File: config.mk
export PLATFORM = ihp-sg13g2
export DESIGN_NAME = br_ctrl
export DESIGN_NICKNAME = d
export VERILOG_FILES = /design/src/rtl/uart_pkg.sv /design/src/rtl/sync_edge.sv /design/src/rtl/br_ctrl.sv
export SDC_FILE = /design/constraint.sdc
export NUM_CORES = 1
export LEC_CHECK = 0
export BUFFER_PORTS_ARGS = -buffer_cell sg13g2_buf_4
export CORE_UTILIZATION = 35
export CTS_CLUSTER_SIZE = 8
export DETAILED_ROUTE_END_ITERATION = 6
export GPL_TIMING_DRIVEN = 0
export PLACE_DENSITY_LB_ADDON = 0.15
export SETUP_SLACK_MARGIN = 0.4
export SLEW_MARGIN = 20
export SYNTH_ARGS = -nofsm -noshare
export SYNTH_HDL_FRONTEND = slang
export SYNTH_SLANG_ARGS = --single-unit
File: constraint.sdc
create_clock -name clk -period 1.5 [get_ports clk]
set_input_delay 0.225 -clock clk [delete_from_list [all_inputs] [get_ports clk]]
set_output_delay 0.225 -clock clk [all_outputs]
set_load 0.02 [all_outputs]
File: src/rtl/uart_pkg.sv
// Shared UART definitions.
//   br_div_t    : 11-bit baud-rate divisor driven into BR_gen.
//   ab_state_e  : autobaud FSM states.
//   DEF_DIV     : divisor loaded at reset (16x oversampling of 9600 baud at 100 MHz).
//   OVS_LOG2    : log2 of the receiver oversampling factor.
package uart_pkg;

    typedef logic [10:0] br_div_t;

    typedef enum logic [1:0] {
        IDLE,
        WAIT_FALL,
        MEASURE,
        RESULT
    } ab_state_e;

    localparam br_div_t DEF_DIV  = 11'd650;
    localparam int      OVS_LOG2 = 4;

endpackage

File: src/rtl/sync_edge.sv
// Two-flop synchronizer for an asynchronous, idle-high line, with
// single-cycle edge pulses derived from the synchronized value.
//   clk  : system clock
//   rst  : asynchronous active-low reset
//   d    : asynchronous input
//   q    : synchronized input (two cycles of latency)
//   rise : q went 0 -> 1 this cycle
//   fall : q went 1 -> 0 this cycle
module sync_edge (
    input  logic clk,
    input  logic rst,
    input  logic d,
    output logic q,
    output logic rise,
    output logic fall
);

    logic s1;
    logic s2;
    logic s2_prev;

    // Flops reset to 1 so an idle-high line produces no edge on reset release.
    always_ff @(posedge clk or negedge rst) begin
        if (!rst) begin
            s1      <= 1'b1;
            s2      <= 1'b1;
            s2_prev <= 1'b1;
        end else begin
            // NOTE: non-blocking assignments make each flop sample the value
            // its predecessor held before this edge, forming a real shift chain.
            s1      <= d;
            s2      <= s1;
            s2_prev <= s2;
        end
    end

    assign q    = s2;
    assign rise = s2 & ~s2_prev;
    assign fall = ~s2 & s2_prev;

endmodule

File: src/rtl/br_ctrl.sv
// Baud-rate configuration controller for BR_gen.
// Owns the divisor, accepts host writes over valid/ready, optionally measures
// the start bit of a 0x55 sync character (autobaud), and applies any new
// divisor only on a BR_gen tick so the generator never sees a mid-period change.
//   clk       : system clock
//   rst       : asynchronous active-low reset
//   cfg_valid : host divisor write request
//   cfg_div   : host divisor value (0 is clamped to 1)
//   cfg_ready : controller can accept a host write
//   ab_start  : single-cycle pulse arming autobaud
//   rx        : asynchronous serial line, idle high
//   tick      : pulse from BR_gen
//   br_div    : divisor to BR_gen
//   locked    : br_div equals the latest accepted/measured value
//   ab_busy   : autobaud in progress
//   ab_done   : one-cycle pulse, autobaud succeeded
//   ab_err    : one-cycle pulse, autobaud failed (timeout or glitch)
module br_ctrl #(
    parameter logic [10:0] DEF_DIV  = uart_pkg::DEF_DIV,
    parameter int          OVS_LOG2 = uart_pkg::OVS_LOG2,
    parameter int          CNT_W    = 15,
    parameter int          MIN_Q    = 2
) (
    input  logic        clk,
    input  logic        rst,
    input  logic        cfg_valid,
    input  logic [10:0] cfg_div,
    output logic        cfg_ready,
    input  logic        ab_start,
    input  logic        rx,
    input  logic        tick,
    output logic [10:0] br_div,
    output logic        locked,
    output logic        ab_busy,
    output logic        ab_done,
    output logic        ab_err
);

    import uart_pkg::*;

    localparam int               QW      = CNT_W + 1;
    localparam logic [CNT_W-1:0] CNT_MAX = {CNT_W{1'b1}};
    localparam logic [QW-1:0]    HALF    = QW'(1 << (OVS_LOG2 - 1));

    ab_state_e        state, state_nxt;
    logic [CNT_W-1:0] cnt, cnt_nxt;
    logic             done_nxt, err_nxt;

    br_div_t          pend_div;
    logic             pend_flag;

    logic             rx_s, rx_rise, rx_fall;
    logic [QW-1:0]    q_full;
    logic             q_ok;
    logic             host_wr;

    sync_edge u_rx_sync (
        .clk  (clk),
        .rst  (rst),
        .d    (rx),
        .q    (rx_s),
        .rise (rx_rise),
        .fall (rx_fall)
    );

    // Start-bit length divided by the oversampling factor, rounded to nearest.
    assign q_full = ({1'b0, cnt} + HALF) >> OVS_LOG2;
    assign q_ok   = (q_full >= QW'(MIN_Q)) && (q_full <= QW'(2048));

    assign cfg_ready = (state == IDLE) && !pend_flag;
    assign host_wr   = cfg_valid && cfg_ready;
    assign ab_busy   = (state != IDLE);
    assign locked    = !pend_flag;

    always_ff @(posedge clk or negedge rst) begin
        if (!rst) begin
            state   <= IDLE;
            cnt     <= '0;
            ab_done <= 1'b0;
            ab_err  <= 1'b0;
        end else begin
            state   <= state_nxt;
            cnt     <= cnt_nxt;
            ab_done <= done_nxt;
            ab_err  <= err_nxt;
        end
    end

    always_comb begin
        // NOTE: every output of this block gets a default first, so no path
        // can leave one unassigned and infer a latch.
        state_nxt = state;
        cnt_nxt   = cnt;
        done_nxt  = 1'b0;
        err_nxt   = 1'b0;
        unique case (state)
            IDLE: begin
                if (ab_start) state_nxt = WAIT_FALL;
            end
            WAIT_FALL: begin
                if (rx_fall) begin
                    cnt_nxt   = CNT_W'(1);
                    state_nxt = MEASURE;
                end
            end
            MEASURE: begin
                // A rising edge wins over saturation: a complete start bit is measured.
                if (rx_rise) begin
                    state_nxt = RESULT;
                end else if (cnt == CNT_MAX) begin
                    err_nxt   = 1'b1;
                    state_nxt = IDLE;
                end else if (!rx_s) begin
                    cnt_nxt = cnt + CNT_W'(1);
                end
            end
            RESULT: begin
                done_nxt  = q_ok;
                err_nxt   = !q_ok;
                state_nxt = IDLE;
            end
            default: state_nxt = IDLE;
        endcase
    end

    // Pending/apply path. Host writes and autobaud results are mutually
    // exclusive (IDLE vs RESULT), so a single else-if suffices.
    always_ff @(posedge clk or negedge rst) begin
        if (!rst) begin
            br_div    <= DEF_DIV;
            pend_div  <= DEF_DIV;
            pend_flag <= 1'b0;
        end else begin
            if (tick && pend_flag) begin
                br_div    <= pend_div;
                pend_flag <= 1'b0;
            end
            // NOTE: a later non-blocking assignment to the same flop wins, so a
            // new value arriving on a tick stays pending for the next tick.
            if (host_wr) begin
                pend_div  <= (cfg_div == 11'd0) ? 11'd1 : cfg_div;
                pend_flag <= 1'b1;
            end else if (state == RESULT && q_ok) begin
                pend_div  <= 11'(q_full - QW'(1));
                pend_flag <= 1'b1;
            end
        end
    end

endmodule

File: ihp-sg13g2_excerpts/config.mk
# Excerpt of ihp-sg13g2/config.mk
# A value set with ?= is a default, which the design's own settings replace.
export DONT_USE_CELLS += \
sg13g2_lgcp_1 \
sg13g2_sighold \
sg13g2_slgcp_1 \
sg13g2_dfrbp_2
export CORE_MARGIN ?= 17.5
export PLACE_DENSITY ?= 0.65
export MIN_ROUTING_LAYER    ?= Metal2
export MAX_ROUTING_LAYER    ?= Metal5
File: ihp-sg13g2_excerpts/tech.lef
# Excerpt of ihp-sg13g2/lef/sg13g2_tech.lef
LAYER Metal1
  TYPE ROUTING ;
  DIRECTION HORIZONTAL ;
  PITCH 0.42 ;
  WIDTH 0.16 ;
END Metal1
LAYER Metal2
  TYPE ROUTING ;
  DIRECTION VERTICAL ;
  PITCH 0.48 ;
  WIDTH 0.20 ;
END Metal2
LAYER Metal3
  TYPE ROUTING ;
  DIRECTION HORIZONTAL ;
  PITCH 0.42 ;
  WIDTH 0.20 ;
END Metal3
LAYER Metal4
  TYPE ROUTING ;
  DIRECTION VERTICAL ;
  PITCH 0.48 ;
  WIDTH 0.20 ;
END Metal4
LAYER Metal5
  TYPE ROUTING ;
  DIRECTION HORIZONTAL ;
  PITCH 0.42 ;
  WIDTH 0.20 ;
END Metal5
# Excerpt of ihp-sg13g2/lef/sg13g2_stdcell.lef
SITE CoreSite
  CLASS CORE ;
  SIZE 0.48 BY 3.78 ;
END CoreSite
File: ihp-sg13g2_excerpts/setRC.tcl
# Excerpt of ihp-sg13g2/setRC.tcl
# Resistance in kohm and capacitance in pF, per um of wire. Final timing uses extracted values instead.
set_layer_rc -layer Metal2 -resistance 2.53519E-03 -capacitance 1.69121E-04
set_layer_rc -layer Metal3 -resistance 1.54329E-03 -capacitance 1.82832E-04
set_layer_rc -layer Metal4 -resistance 6.31424E-04 -capacitance 1.66454E-04
set_layer_rc -layer Metal5 -resistance 6.84051E-04 -capacitance 8.57431E-05
set_wire_rc -signal -resistance 2.07259E-03 -capacitance 1.73072E-04
set_wire_rc -clock -resistance 2.48603E-03 -capacitance 1.44812E-04
File: ihp-sg13g2_excerpts/cells.lib
/* Excerpt of the cell library that the flow read, with its values unchanged. It holds, for a
   selection of cell families, the type with the most total area after synthesis of the first run.
   Some cells of the worst setup path after synthesis of the first run are included. Delay tables
   are given for some arcs of that path. Of an arc's conditions, only those that set its delay on
   the path are kept. Other cells, attributes and tables are omitted. */
/* ihp-sg13g2/lib/sg13g2_stdcell_typ_1p20V_25C.lib */
library (sg13g2_stdcell_typ_1p20V_25C) {
  delay_model : table_lookup;
  capacitive_load_unit (1,pf);
  leakage_power_unit : "1pW";
  time_unit : "1ns";
  voltage_unit : "1V";
  nom_temperature : 25;
  nom_voltage : 1.2;
  operating_conditions (sg13g2_stdcell_typ_1p20V_25C) {
    process : 1;
    temperature : 25;
    voltage : 1.2;
  }
  lu_table_template (TIMING_DELAY_7x7ds1) {
    variable_1 : input_net_transition;
    variable_2 : total_output_net_capacitance;
  }
  cell (sg13g2_a22oi_1) {
    area : 10.8486;
    pin (Y) {
      direction : "output";
      function : "!((A1*A2)+(B1*B2))";
      timing () {
        related_pin : "B1";
        timing_sense : negative_unate;
        timing_type : combinational;
        when : "(A1 * !A2)";
        cell_rise (TIMING_DELAY_7x7ds1) {
          index_1 ("0.0186, 0.0966, 0.174, 0.3294, 0.6408, 1.263, 2.5074");
          index_2 ("0.001, 0.0234, 0.039, 0.0648, 0.108, 0.18, 0.3");
          values ( \
            "0.0570122, 0.189285, 0.279486, 0.428416, 0.677611, 1.09264, 1.78424", \
            "0.0875936, 0.225227, 0.315707, 0.46484, 0.714441, 1.12967, 1.82213", \
            "0.108453, 0.259634, 0.350844, 0.499918, 0.749359, 1.16515, 1.85599", \
            "0.1374, 0.321113, 0.41991, 0.572738, 0.822456, 1.23777, 1.92887", \
            "0.176961, 0.416226, 0.535882, 0.70812, 0.969771, 1.38781, 2.07851", \
            "0.227735, 0.547114, 0.701041, 0.916426, 1.22169, 1.67299, 2.37297", \
            "0.292571, 0.718108, 0.926576, 1.20906, 1.60081, 2.14383, 2.92616" \
          );
        }
      }
    }
    pin (A1) {
      direction : "input";
      capacitance : 0.00310361;
    }
    pin (A2) {
      direction : "input";
      capacitance : 0.00309569;
    }
    pin (B1) {
      direction : "input";
      capacitance : 0.00303787;
    }
    pin (B2) {
      direction : "input";
      capacitance : 0.00301539;
    }
  }
  cell (sg13g2_dfrbpq_1) {
    area : 48.9888;
    cell_leakage_power : 510.516;
    pin (Q) {
      direction : "output";
      function : "IQ";
      timing () {
        related_pin : "CLK";
        timing_sense : non_unate;
        timing_type : rising_edge;
        cell_fall (TIMING_DELAY_7x7ds1) {
          index_1 ("0.0186, 0.0966, 0.174, 0.3294, 0.6408, 1.263, 2.5074");
          index_2 ("0.001, 0.0234, 0.039, 0.0648, 0.108, 0.18, 0.3");
          values ( \
            "0.154285, 0.209118, 0.243731, 0.300859, 0.396453, 0.555453, 0.820278", \
            "0.191894, 0.246853, 0.281603, 0.338701, 0.434144, 0.593605, 0.857955", \
            "0.217177, 0.272107, 0.306819, 0.363899, 0.459339, 0.618299, 0.883161", \
            "0.253708, 0.308658, 0.343414, 0.400468, 0.495945, 0.654813, 0.919667", \
            "0.304544, 0.359502, 0.394272, 0.451322, 0.546755, 0.705678, 0.97054", \
            "0.373717, 0.428682, 0.463415, 0.520528, 0.615938, 0.774976, 1.03977", \
            "0.460282, 0.51517, 0.549932, 0.607023, 0.702482, 0.861511, 1.12629" \
          );
        }
      }
    }
    pin (CLK) {
      direction : "input";
      capacitance : 0.00276968;
    }
    pin (D) {
      direction : "input";
      capacitance : 0.00141962;
    }
    pin (RESET_B) {
      direction : "input";
      capacitance : 0.00508666;
    }
    ff (IQ,IQN) {
      clear : "RESET_B'";
      clocked_on : "CLK";
      next_state : "D";
    }
  }
  cell (sg13g2_mux2_1) {
    area : 18.144;
    cell_leakage_power : 246.339;
    pin (X) {
      direction : "output";
      function : "(!S*A0)+(S*A1)";
    }
    pin (A0) {
      direction : "input";
      capacitance : 0.00278055;
    }
    pin (A1) {
      direction : "input";
      capacitance : 0.00288461;
    }
    pin (S) {
      direction : "input";
      capacitance : 0.00505031;
    }
  }
  cell (sg13g2_o21ai_1) {
    area : 9.072;
    cell_leakage_power : 126.64;
    pin (Y) {
      direction : "output";
      function : "!((A1+A2)*B1)";
    }
    pin (A1) {
      direction : "input";
      capacitance : 0.00337155;
    }
    pin (A2) {
      direction : "input";
      capacitance : 0.0033406;
    }
    pin (B1) {
      direction : "input";
      capacitance : 0.00320963;
    }
  }
  cell (sg13g2_or2_1) {
    area : 9.072;
    pin (X) {
      direction : "output";
      function : "(A+B)";
      timing () {
        related_pin : "B";
        timing_sense : positive_unate;
        timing_type : combinational;
        cell_fall (TIMING_DELAY_7x7ds1) {
          index_1 ("0.0186, 0.0966, 0.174, 0.3294, 0.6408, 1.263, 2.5074");
          index_2 ("0.001, 0.0234, 0.039, 0.0648, 0.108, 0.18, 0.3");
          values ( \
            "0.0860163, 0.150795, 0.186651, 0.244755, 0.340859, 0.500857, 0.767174", \
            "0.117977, 0.183621, 0.219802, 0.277703, 0.373874, 0.533891, 0.800031", \
            "0.140645, 0.207804, 0.244218, 0.302437, 0.398807, 0.558768, 0.825166", \
            "0.173712, 0.24389, 0.280525, 0.338969, 0.435678, 0.595908, 0.862273", \
            "0.219241, 0.296161, 0.333912, 0.39195, 0.488291, 0.648049, 0.914875", \
            "0.278542, 0.368128, 0.406942, 0.465618, 0.561354, 0.720658, 0.987016", \
            "0.355177, 0.464747, 0.507278, 0.568846, 0.667107, 0.827075, 1.09223" \
          );
        }
      }
    }
    pin (A) {
      direction : "input";
      capacitance : 0.00246875;
    }
    pin (B) {
      direction : "input";
      capacitance : 0.00229712;
    }
  }
}
The excerpt's cells in the synthesized netlist of the first run --
Instances and area:
- dfrbpq_1 | number 45, area of all instances 2204.5 um^2
- mux2_1 | number 13, area of all instances 235.9 um^2
- o21ai_1 | number 22, area of all instances 199.6 um^2
- a22oi_1 | number 3, area of all instances 32.5 um^2
- or2_1 | number 2, area of all instances 18.1 um^2
- other types (28) | number 154, area of all instances 1524.1 um^2
- all cells | number 239, area of all instances 4214.7 um^2

Cell delays on the worst setup path before layout of the first run --
No wires, ideal clock.
Start of the path: path type register to register, launch clock arrival 0.0000 ns
Arcs:
- dfrbpq_1 | pins CLK to Q, edges rise to fall, input slew 0.0000 ns, output load 0.0084 pF, arc delay 0.1635 ns, output arrival 0.1635 ns
- buf_8 | pins A to X, edges fall to fall, input slew 0.0358 ns, output load 0.0273 pF, arc delay 0.0805 ns, output arrival 0.2440 ns
- or2_1 | pins B to X, edges fall to fall, input slew 0.0263 ns, output load 0.0228 pF, arc delay 0.1524 ns, output arrival 0.3964 ns
- nor2_1 | pins B to Y, edges fall to rise, input slew 0.0853 ns, output load 0.0318 pF, arc delay 0.2466 ns, output arrival 0.6430 ns
- and2_1 | pins B to X, edges rise to rise, input slew 0.2756 ns, output load 0.0114 pF, arc delay 0.1764 ns, output arrival 0.8194 ns
- buf_1 | pins A to X, edges rise to rise, input slew 0.0638 ns, output load 0.0319 pF, arc delay 0.1586 ns, output arrival 0.9780 ns
- nand2_1 | pins B to Y, edges rise to fall, input slew 0.1379 ns, output load 0.0029 pF, arc delay 0.0770 ns, output arrival 1.0550 ns
- a22oi_1 | pins B1 to Y, edges fall to rise, input slew 0.0432 ns, output load 0.0014 pF, arc delay 0.0691 ns, output arrival 1.1242 ns
At the end point: arrival time 1.1242 ns, data required time 1.3726 ns, slack 0.2484 ns

==> results.cfg, run 1 <==
[status]
status = completed

[place]
dp_slack_ps = -20.39
post_placement_cell_count = 284
io_buf_count = 32
dp_hpwl_um = 6101
finalWeightedCongestion = 0.4844

[final_layout]
utilization_pct = 51.08
area_grow_syn2layout_pct = 40.38
nets = 366
finalNonFillerCells = 354
post_route_cells_drive_above_1_share_pct = 30.51
antennaDiodeCount = 0

[worst_setup_path]
timing.critical_path.arrival_ps = 1390
critical_path.startpoint_type = flop
critical_path.reg2reg.startpoint = cnt[3]
reg2reg_depth = 10
worst-setup-path-type = flop to flop
cp.required_ps = 1610
worst_setup_path_end_kind = flop
worstPathMaxFanout = 5
rrSetupSlack_ps = 220
worst_r2r_endpoint = cnt[5]

[timing]
final_setup_fails = 0
finalClockSkew_ps = 6.568
slew_headroom_pct = 88.76
fmaxAchievable_mhz = 781.7
number_of_max_fanout_violations_in_the_final_report = 0
maxSlewViolCount = 0
worst-slew-pin-transition_ps = 281.7
setup_tns_ps = 0
final_critical_delay_including_setup_and_external_delays_ps = 1279
timing.final.hold_violations = 0
timing.final.crit_share_pct = 85.28
layout_setup_ws_ps = 220.8
rsz_0062_raised_after_global_routing = true

[pwr]
ir_drop_uv = 5542
power.share.combinational_pct = 32.1
net_switching_power_w = 0.0009951
internal_power_w = 0.003161
power.switching_fraction_pct = 23.94
p_leak_nw = 402.2
share_of_total_power_in_sequential_cells_pct = 54.6
p_clk_share_pct = 13.2
pwr_dens_nw_per_um2 = 702.5

[grt]
gr-usage-all-layers_pct = 5.776
antenna_found_initial = 0
global_route_wire_length_before_repair_um = 13760
first_global_vias = 2128
overflow = 0
maximum_number_of_pins_on_one_net_before_global_route_repair = 9

[clock_network]
cts_tree = done
htreeDepth = 3
path_clk_slew_ps = 50
clk_latency_ps = 230
cts-root-buf = sg13g2_buf_4
cts.sinks = 45
cts_buffers = 9
cts_buffer_depth = 2

[logic_synthesis]
postSynthRegisterBits = 45
most_instantiated_library_cell_after_synthesis = sg13g2_dfrbpq_1
netlist.area_leader.share_pct = 52.30
syn-cell-area_um2 = 4215
synth_top_flop_cell = sg13g2_dfrbpq_1
ys_seq_area_share_pct = 52.30
synthesis.yosys.warnings = 1
mappedNetlistNets = 256
synth_largest_area_cell = sg13g2_dfrbpq_1
yosysUniqueCellTypes = 33
synth.top_cells.by_area = sg13g2_dfrbpq_1 (52%), sg13g2_mux2_1 (5.6%), sg13g2_o21ai_1 (4.7%)
synth_area_per_cell_um2 = 17.64
synthTopCellsByCount = sg13g2_dfrbpq_1 (45), sg13g2_o21ai_1 (22), sg13g2_nand2_1 (17)
synthCells = 239

[floorplan]
floorplan.tapcells = 0
design.core.area_um2 = 11580
fp.dieArea_um2 = 20950
rows = 28
ioPinCount = 33
floorplan.initialDensity_pct = 36.39
fp.dieH_um = 144.7
die_w_um = 144.7

[route]
metal3RoutedLength_um = 3819
drt-total-wl_um = 8899
route.antenna.remaining_nets = 0
metal4_layer_wire_length_in_the_routed_design_um = 162
drt_pass1_iterations = 4
drcViolationCount = 0
detailedRoute.firstIterationViolations = 113
dr_total_vias = 2107
post_drt_via_cell_ratio = 5.952
wire_per_inst_um = 25.14
route.layer.metal2.wl_um = 4917

[min_path]
hold_class = input port to flop
worstHoldEndpoint = u_rx_sync.s1
worstHoldStart = rx
hold_depth = 2

[flow_run]
drv.max_cap_violation_count = 0
## state kept, by name, indices dropped and copies added, names as in the netlist
| register | flops |
|---|---|
| u_rx_sync.s2_prev | 1 |
| ab_err | 1 |
| state | 2 |
| pend_div | 11 |
| u_rx_sync.s1 | 1 |
| ab_done | 1 |
| cnt | 15 |
| pend_flag | 1 |
| u_rx_sync.q | 1 |
| br_div | 11 |
## stage by stage
stage	instance area [um2]	total power [W]	hold WS (ps)
after floorplan	4253	0.002872	183.6
after global placement	4717	0.003259	187.5
after detailed placement	4812	0.003293	188.2
after CTS	5616	0.004091	95.80
after global routing	5917	0.004361	73.31
final	5917	0.004157	103.9
## worst max-delay path, cell delays in order, from the launching register on
cell and delay, ps:
sg13g2_dfrbpq_2 200, sg13g2_buf_8 70, sg13g2_buf_16 70, sg13g2_nand3_1 110, sg13g2_nor3_2 160, sg13g2_and3_1 170
sg13g2_buf_8 80, sg13g2_buf_2 80, sg13g2_nor4_1 50, sg13g2_xnor2_1 100, sg13g2_nor2_1 60
## area by class of cell
class	count	area (um2)
Buffer	8	194.1
Clock buffer	13	159.7
Clock inverter	3	16.33
Fill cell	649	5666
Inverter	16	92.53
Multi-Input combinational cell	170	1896
Sequential cell	45	2223
Timing Repair Buffer	99	1335
## placed cells by master (no fill, tap or decap), types with 5 or more instances in the layout
cell	instances
sg13g2_nand2b_1	6
sg13g2_buf_8	15
sg13g2_nor3_2	6
sg13g2_nor2b_1	5
sg13g2_nand2_2	5
sg13g2_buf_4	40
sg13g2_xnor2_1	9
sg13g2_buf_16	7
sg13g2_and2_1	8
sg13g2_mux2_1	13
sg13g2_buf_2	9
sg13g2_inv_1	18
sg13g2_dfrbpq_2	10
sg13g2_o21ai_1	22
sg13g2_dfrbpq_1	35
sg13g2_a21o_1	6
sg13g2_buf_1	49
sg13g2_nor3_1	7
sg13g2_a21oi_1	11
sg13g2_nand3_1	9
sg13g2_nor2_1	12
sg13g2_nand2_1	13
## cells by family after synthesis
family | count (synthesis) | synth area share [%]
buf+inv | 24 | 5.037
mux | 13 | 5.596
flops | 45 | 52.30
xor+xnor | 10 | 3.444
simple gates | 97 | 21.57
compound gates | 50 | 12.05
## power by group through the flow
stage	Clock, W	Sequential (W)	Combinational [W]
final	0.000551	0.00227	0.00134
after global routing	0.000611	0.00230	0.00145
after detailed placement	0	0.00229	0.00101
after global placement	0	0.00228	0.000980
after CTS	0.000568	0.00227	0.00126
after floorplan	0	0.00230	0.000570
## repair_timing
action,CTS,global route
setup endpoints to repair,32,31
setup buffers,34,20
hold buffers,0,0
gates resized for setup,53,14
pin swaps,30,19
## per-layer routing
metal	GRT usage (%)	up-vias	share of wire [%]
Metal5	0	-	0
Metal2	14.55	979	55
Metal3	9.196	30	43
Metal4	0	0	1.8
Metal1	-	1098	-
## how the worst max path moves through the flow
stage,from,to,slack (ps),depth (start not counted)
global placement,cnt[4],cnt[2],110,8
global route,cnt[3],cnt[2],140,10
floorplan,cnt[3],cnt[2],290,9
finish,cnt[3],cnt[5],220,10
detailed placement,cnt[3],cnt[10],-20,9
CTS,cnt[3],cnt[2],210,10
No activity file was read; power rests on OpenSTA's default activity.
==> run 2, diff against run 1 <==
--- a/config.mk
+++ b/config.mk
@@ -10,7 +10,7 @@
 export CTS_CLUSTER_SIZE = 8
 export DETAILED_ROUTE_END_ITERATION = 6
 export GPL_TIMING_DRIVEN = 0
-export PLACE_DENSITY_LB_ADDON = 0.15
+export PLACE_DENSITY = 0.61
 export SETUP_SLACK_MARGIN = 0.4
 export SLEW_MARGIN = 20
 export SYNTH_ARGS = -nofsm -noshare
==> results.cfg, run 2 (synthesis results as in run 1) <==
[grt]
antenna_found_initial = 0
maximum_number_of_pins_on_one_net_before_global_route_repair = 9
first_global_vias = 2107
global_route_wire_length_before_repair_um = 13830
gr-usage-all-layers_pct = 5.799
overflow = 0

[final_layout]
nets = 364
antennaDiodeCount = 0
layout.cells.most_common_list = sg13g2_buf_1 (50), sg13g2_buf_4 (41), sg13g2_dfrbpq_1 (35)
area_grow_syn2layout_pct = 39.78
area_of_the_multi_input_gates_um2 = 1929
layout_top_registers = cnt (15), br_div (11), pend_div (11)
final_standard_cell_area_without_fillers_um2 = 5891
largest-register = cnt
nFillCells = 663
register_area_um2 = 2223
finalNonFillerCells = 352
post_route_cells_drive_above_1_share_pct = 31.25
flip_flop_count_of_the_largest_register_after_layout = 15
layout_commonest_cell = sg13g2_buf_1

[route]
dr_total_vias = 2101
metal3RoutedLength_um = 3859
post_drt_via_cell_ratio = 5.969
drt-total-wl_um = 9040
route.antenna.remaining_nets = 0
drt_pass1_iterations = 4
detailedRoute.firstIterationViolations = 130
drcViolationCount = 0
route.layer.metal2.wl_um = 5011
wire_per_inst_um = 25.68
metal4_layer_wire_length_in_the_routed_design_um = 157

[worst_setup_path]
cp_num_cells = 9
worst_r2r_endpoint = cnt[2]
timing.critical_path.slowest_stage_cell = sg13g2_dfrbpq_1
crit_buf_inv = 3
rrSetupSlack_ps = 180
critical-path-top-delay-family = simple AND/OR/NAND/NOR gates
worst_setup_path_end_kind = flop
critical_path.max_stage_delay_ps = 190
critical_path.startpoint_type = flop
timing.critical_path.arrival_ps = 1430
cp.required_ps = 1610
worstPathMaxFanout = 7
worst-setup-path-type = flop to flop
critical_path.cell_chain = buf_8, buf_16, nor2b_2, nor2b_2, o21ai_1, or2_1, buf_8, or3_2, a21oi_2
reg2reg_depth = 9
critical_path.reg2reg.startpoint = state[0]

[timing]
setup_tns_ps = 0
worst-slew-pin-transition_ps = 267.9
timing.final.crit_share_pct = 87.96
finalClockSkew_ps = 7.820
layout_setup_ws_ps = 180.6
maxSlewViolCount = 0
number_of_max_fanout_violations_in_the_final_report = 0
timing.final.hold_violations = 0
rsz_0062_raised_after_global_routing = true
final_setup_fails = 0
fmaxAchievable_mhz = 757.9
slew_headroom_pct = 89.31
final_critical_delay_including_setup_and_external_delays_ps = 1319

[pwr]
power_w = 0.004101
pwr_dens_nw_per_um2 = 696.0
p_clk_share_pct = 13.1
power.switching_fraction_pct = 23.67
ir_drop_uv = 9696
internal_power_w = 0.003130
power.share.combinational_pct = 31.5
p_leak_nw = 399.4
net_switching_power_w = 0.0009704
share_of_total_power_in_sequential_cells_pct = 55.4

[status]
status = completed

[floorplan]
design.core.area_um2 = 11580
floorplan.tapcells = 0
ioPinCount = 33
fp.dieArea_um2 = 20950
die_w_um = 144.7
fp.dieH_um = 144.7
floorplan.initialDensity_pct = 36.39
rows = 28

[clock_network]
htreeDepth = 3
clk_latency_ps = 230
cts_buffer_depth = 2
path_clk_slew_ps = 50
cts.sinks = 45
cts_buffers = 9
cts-root-buf = sg13g2_buf_4
holdBufCountCts = 0
cts_tree = done

[place]
io_buf_count = 32
finalWeightedCongestion = 0.4916
place_area_um2 = 4812
dp_slack_ps = -23.46
dp_hpwl_um = 6075
post_placement_cell_count = 284

[min_path]
worstHoldEndpoint = u_rx_sync.s1
hold_depth = 2
hold_class = input port to flop
worstHoldStart = rx

[flow_run]
drv.max_cap_violation_count = 0
## run 2: cell count changes in the layout (fill, tap and decap cells not counted), moves of 2 or more
cell	before	now
sg13g2_buf_2	9	7
sg13g2_nand2_1	13	11
sg13g2_nand2_2	5	7
sg13g2_nor4_1	3	1
sg13g2_nor4_2	3	5
## run 2: power groups by stage
stage | Sequential [W] | Clock, W | Combinational (W)
2_1_floorplan | 0.00230 | 0 | 0.000570
3_3_place_gp | 0.00228 | 0 | 0.000970
3_5_place_dp | 0.00229 | 0 | 0.00101
4_1_cts | 0.00227 | 0.000549 | 0.00125
5_1_grt | 0.00231 | 0.000601 | 0.00139
6_report | 0.00227 | 0.000536 | 0.00129
## run 2: what timing repair did
action | CTS | global route
setup buffers | 36 | 16
endpoints found under the setup margin | 32 | 31
gates resized for setup | 54 | 14
pin swaps | 29 | 27
## run 2: through the flow
| step | hold WS (ps) | utilization (%) |
|---|---|---|
| after floorplan | 183.6 | - |
| after global placement | 187.7 | 40.73 |
| after detailed placement | 186.0 | 41.54 |
| after CTS | 94.33 | 48.95 |
| after global routing | 78.39 | 50.86 |
| final | 106.2 | 50.86 |
## run 2: worst max path at each step
stage | from | endpoint | slack [ps]
global placement | cnt[4] | cnt[2] | 120
detailed placement | state[0] | cnt[10] | -20
global route | state[0] | cnt[2] | 130
CTS | state[0] | cnt[2] | 210
floorplan | cnt[3] | cnt[2] | 290
finish | state[0] | cnt[2] | 180
## run 2: final cells by class
cell class | instances | area share (%)
flip-flops and latches | 45 | 37.73
multi-input cells | 170 | 32.74
repair buffers | 97 | 21.80
plain buffers | 8 | 3.049
clock buffers | 13 | 2.710
inverters | 16 | 1.694
clock inverters | 3 | 0.2772
## run 2: worst reg2reg max path: stages (launching register included)
cell and delay (ps):
sg13g2_dfrbpq_1 190, sg13g2_buf_8 80, sg13g2_buf_16 60, sg13g2_nor2b_2 100
sg13g2_nor2b_2 130, sg13g2_o21ai_1 160, sg13g2_or2_1 160, sg13g2_buf_8 90
sg13g2_or3_2 160, sg13g2_a21oi_2 70
## run 2: routing by layer
metal,GRT usage (%),vias to the layer above,share of wire (%)
Metal5,0,-,0.13
Metal3,9.245,39,43
Metal4,0,2,1.7
Metal2,14.60,967,55
Metal1,-,1093,-
==> run 3, diff against run 2 <==
--- a/config.mk
+++ b/config.mk
@@ -5,12 +5,13 @@
 export SDC_FILE = /design/constraint.sdc
 export NUM_CORES = 1
 export LEC_CHECK = 0
+export ABC_AREA = 1
 export BUFFER_PORTS_ARGS = -buffer_cell sg13g2_buf_4
 export CORE_UTILIZATION = 35
 export CTS_CLUSTER_SIZE = 8
 export DETAILED_ROUTE_END_ITERATION = 6
 export GPL_TIMING_DRIVEN = 0
-export PLACE_DENSITY = 0.61
+export PLACE_DENSITY = 0.6
 export SETUP_SLACK_MARGIN = 0.4
 export SLEW_MARGIN = 20
 export SYNTH_ARGS = -nofsm -noshare
==> results.cfg, run 3 <==
[pwr]
pwr_dens_nw_per_um2 = 659.5
ir_drop_uv = 8671
p_leak_nw = 423.1
power_w = 0.004130

[route]
post_drt_via_cell_ratio = 5.684
dr_total_vias = 2626
wire_per_inst_um = 21.65
route.antenna.remaining_nets = 0
drt-total-wl_um = 10000
drt_pass1_iterations = 4
detailedRoute.firstIterationViolations = 128
drcViolationCount = 0

[clock_network]
path_clk_slew_ps = 50
cts_buffer_depth = 2
cts-root-buf = sg13g2_buf_4
cts_tree = done
holdBufCountCts = 0
htreeDepth = 3
cts.sinks = 45
cts_buffers = 9
clk_latency_ps = 230

[final_layout]
nFillCells = 749
area_of_the_multi_input_gates_um2 = 2165
antennaDiodeCount = 0
layout_commonest_cell = sg13g2_buf_1
layout.cells.most_common_list = sg13g2_buf_1 (82), sg13g2_nand2_1 (47), sg13g2_inv_1 (42)
area_grow_syn2layout_pct = 36.73
register_area_um2 = 2215
largest-register = cnt
post_route_cells_drive_above_1_share_pct = 25.54
nets = 474
layout_top_registers = cnt (15), br_div (11), pend_div (11)
flip_flop_count_of_the_largest_register_after_layout = 15
final_standard_cell_area_without_fillers_um2 = 6261

[worst_setup_path]
reg2reg_depth = 16
cp_num_cells = 16
critical_path.cell_chain = nand3_1, nor2_2, nand2_2, inv_2, nand2_2, nor3_2, buf_1, buf_1, buf_1, buf_1, buf_1, buf_1, buf_1, nand2b_1, nand3_1, o21ai_1
cp-startpoint = cnt[4]
worstPathMaxFanout = 3
cpMostUsedCell = sg13g2_buf_1
timing.critical_path.arrival_ps = 1670
timing.critical_path.slowest_stage_cell = sg13g2_dfrbpq_2
critical_path.reg2reg.startpoint = cnt[4]
cp.required_ps = 1610
worst-setup-path-type = flop to flop
critical_path.max_stage_delay_ps = 200
worst_setup_path_end_kind = flop
critical_path.startpoint_type = flop
critical-path-top-delay-family = simple AND/OR/NAND/NOR gates
crit_buf_inv = 8

[grt]
maximum_number_of_pins_on_one_net_before_global_route_repair = 9
global_route_wire_length_before_repair_um = 15670
overflow = 0
antenna_found_initial = 0
gr-usage-all-layers_pct = 6.199
first_global_vias = 2535

[logic_synthesis]
synth_top_flop_cell = sg13g2_dfrbpq_1
ys_seq_area_share_pct = 48.14
syn-cell-area_um2 = 4580
synthCells = 323
yosysUniqueCellTypes = 26
netlist.area_leader.share_pct = 48.14
postSynthRegisterBits = 45
synth.top_cells.by_area = sg13g2_dfrbpq_1 (48%), sg13g2_nand2_1 (11%), sg13g2_o21ai_1 (7.9%)
most_instantiated_library_cell_after_synthesis = sg13g2_nand2_1
synth_largest_area_cell = sg13g2_dfrbpq_1
synth_area_per_cell_um2 = 14.18
synthTopCellsByCount = sg13g2_nand2_1 (72), sg13g2_dfrbpq_1 (45), sg13g2_inv_1 (42)
synthesis.yosys.warnings = 1
mappedNetlistNets = 340

[timing]
worst_hold_slack_ps = 105.6
setup_tns_ps = -153.9
timing.final.hold_violations = 0
finalClockSkew_ps = 7.322
maxSlewViolCount = 0
rsz_0062_raised_after_global_routing = true
timing.final.crit_share_pct = 103.9
number_of_max_fanout_violations_in_the_final_report = 0
final_setup_fails = 6
fmaxAchievable_mhz = 641.3
final_critical_delay_including_setup_and_external_delays_ps = 1559
worst-slew-pin-transition_ps = 243.3
slew_headroom_pct = 90.30
layout_setup_ws_ps = -59.24

[min_path]
hold_depth = 2
worstHoldStart = rx
hold_class = input port to flop

[floorplan]
ioPinCount = 33
rows = 29
design.core.area_um2 = 12470
fp.dieArea_um2 = 22320
fp.dieH_um = 149.4
floorplan.initialDensity_pct = 36.72
die_w_um = 149.4
floorplan.tapcells = 0

[place]
dp_hpwl_um = 6729
dp_slack_ps = -346.1
io_buf_count = 32
finalWeightedCongestion = 0.4455
place_area_um2 = 5149

[status]
status = complete, but fails checks
failed_checks = setup timing

[flow_run]
drv.max_cap_violation_count = 0
==> run 3: worst paths after layout <==
| check | endpoint | slack, ps |
|---|---|---|
| max reg2reg | cnt[13] | -60 |
| min in group asynchronous | pend_div[4] | 370 |
| min reg2reg | u_rx_sync.q | 200 |
| max | cnt[13] | -60 |
| min | u_rx_sync.s1 | 110 |
| max in group asynchronous | cnt[2] | 780 |
==> run 3: cell families (layout without fill, tap and decap cells) <==
| kind of cell | Yosys count | count (layout) | share of synthesized area (%) |
|---|---|---|---|
| buffers and inverters | 50 | 189 | 7.686 |
| muxes | 5 | 5 | 1.981 |
| and+or+nand+nor | 160 | 160 | 28.49 |
| AOI/OAI and AO/OA | 54 | 54 | 10.86 |
| xor gates and xnor gates | 9 | 9 | 2.853 |
| DFF | 45 | 45 | 48.14 |
==> run 3: repair_timing <==
action | CTS | global route
pin swaps | 26 | 27
setup buffers | 66 | 12
cloned | 0 | 0
endpoints found under the setup margin | 31 | 36
resized for setup | 52 | 18
==> run 3: layout make-up <==
type / count / share of cell area, %
Clock inverter: 3 / 0.2608
Timing Repair Buffer: 123 / 21.30
Buffer: 6 / 1.739
Clock buffer: 13 / 2.550
Multi-Input combinational cell: 228 / 34.57
Inverter: 44 / 4.202
Sequential cell: 45 / 35.38
==> run 3: layer usage <==
layer   GRT usage (%)  routed length, um
Metal4         0.1443                506
Metal5              0                 16
Metal2          16.27               5267
Metal3          9.191               4211
==> run 3: power breakdown <==
part	internal [W]	total [W]	switching [W]
clock network	0.000257	0.000544	0.000287
registers	0.00211	0.00224	0.000127
logic	0.000689	0.00135	0.000656
total	0.00306	0.00413	0.00107
==> run 3: stage by stage <==
| stage | instances | util (%) |
|---|---|---|
| 2_1_floorplan | 323 | - |
| 4_1_cts | 450 | 49.08 |
| 6_report | 462 | 50.21 |
| 3_3_place_gp | 355 | 40.54 |
| 5_1_grt | 462 | 50.21 |
| 3_5_place_dp | 368 | 41.29 |
==> run 3: worst register-to-register path: stages, from the launching register on <==
cell and delay (ps):
sg13g2_dfrbpq_2 200, sg13g2_nand3_1 140, sg13g2_nor2_2 100, sg13g2_nand2_2 70, sg13g2_inv_2 40, sg13g2_nand2_2 60, sg13g2_nor3_2 110, sg13g2_buf_1 100
sg13g2_buf_1 60, sg13g2_buf_1 60, sg13g2_buf_1 70, sg13g2_buf_1 60, sg13g2_buf_1 70, sg13g2_buf_1 60, sg13g2_nand2b_1 60, sg13g2_nand3_1 90
sg13g2_o21ai_1 100
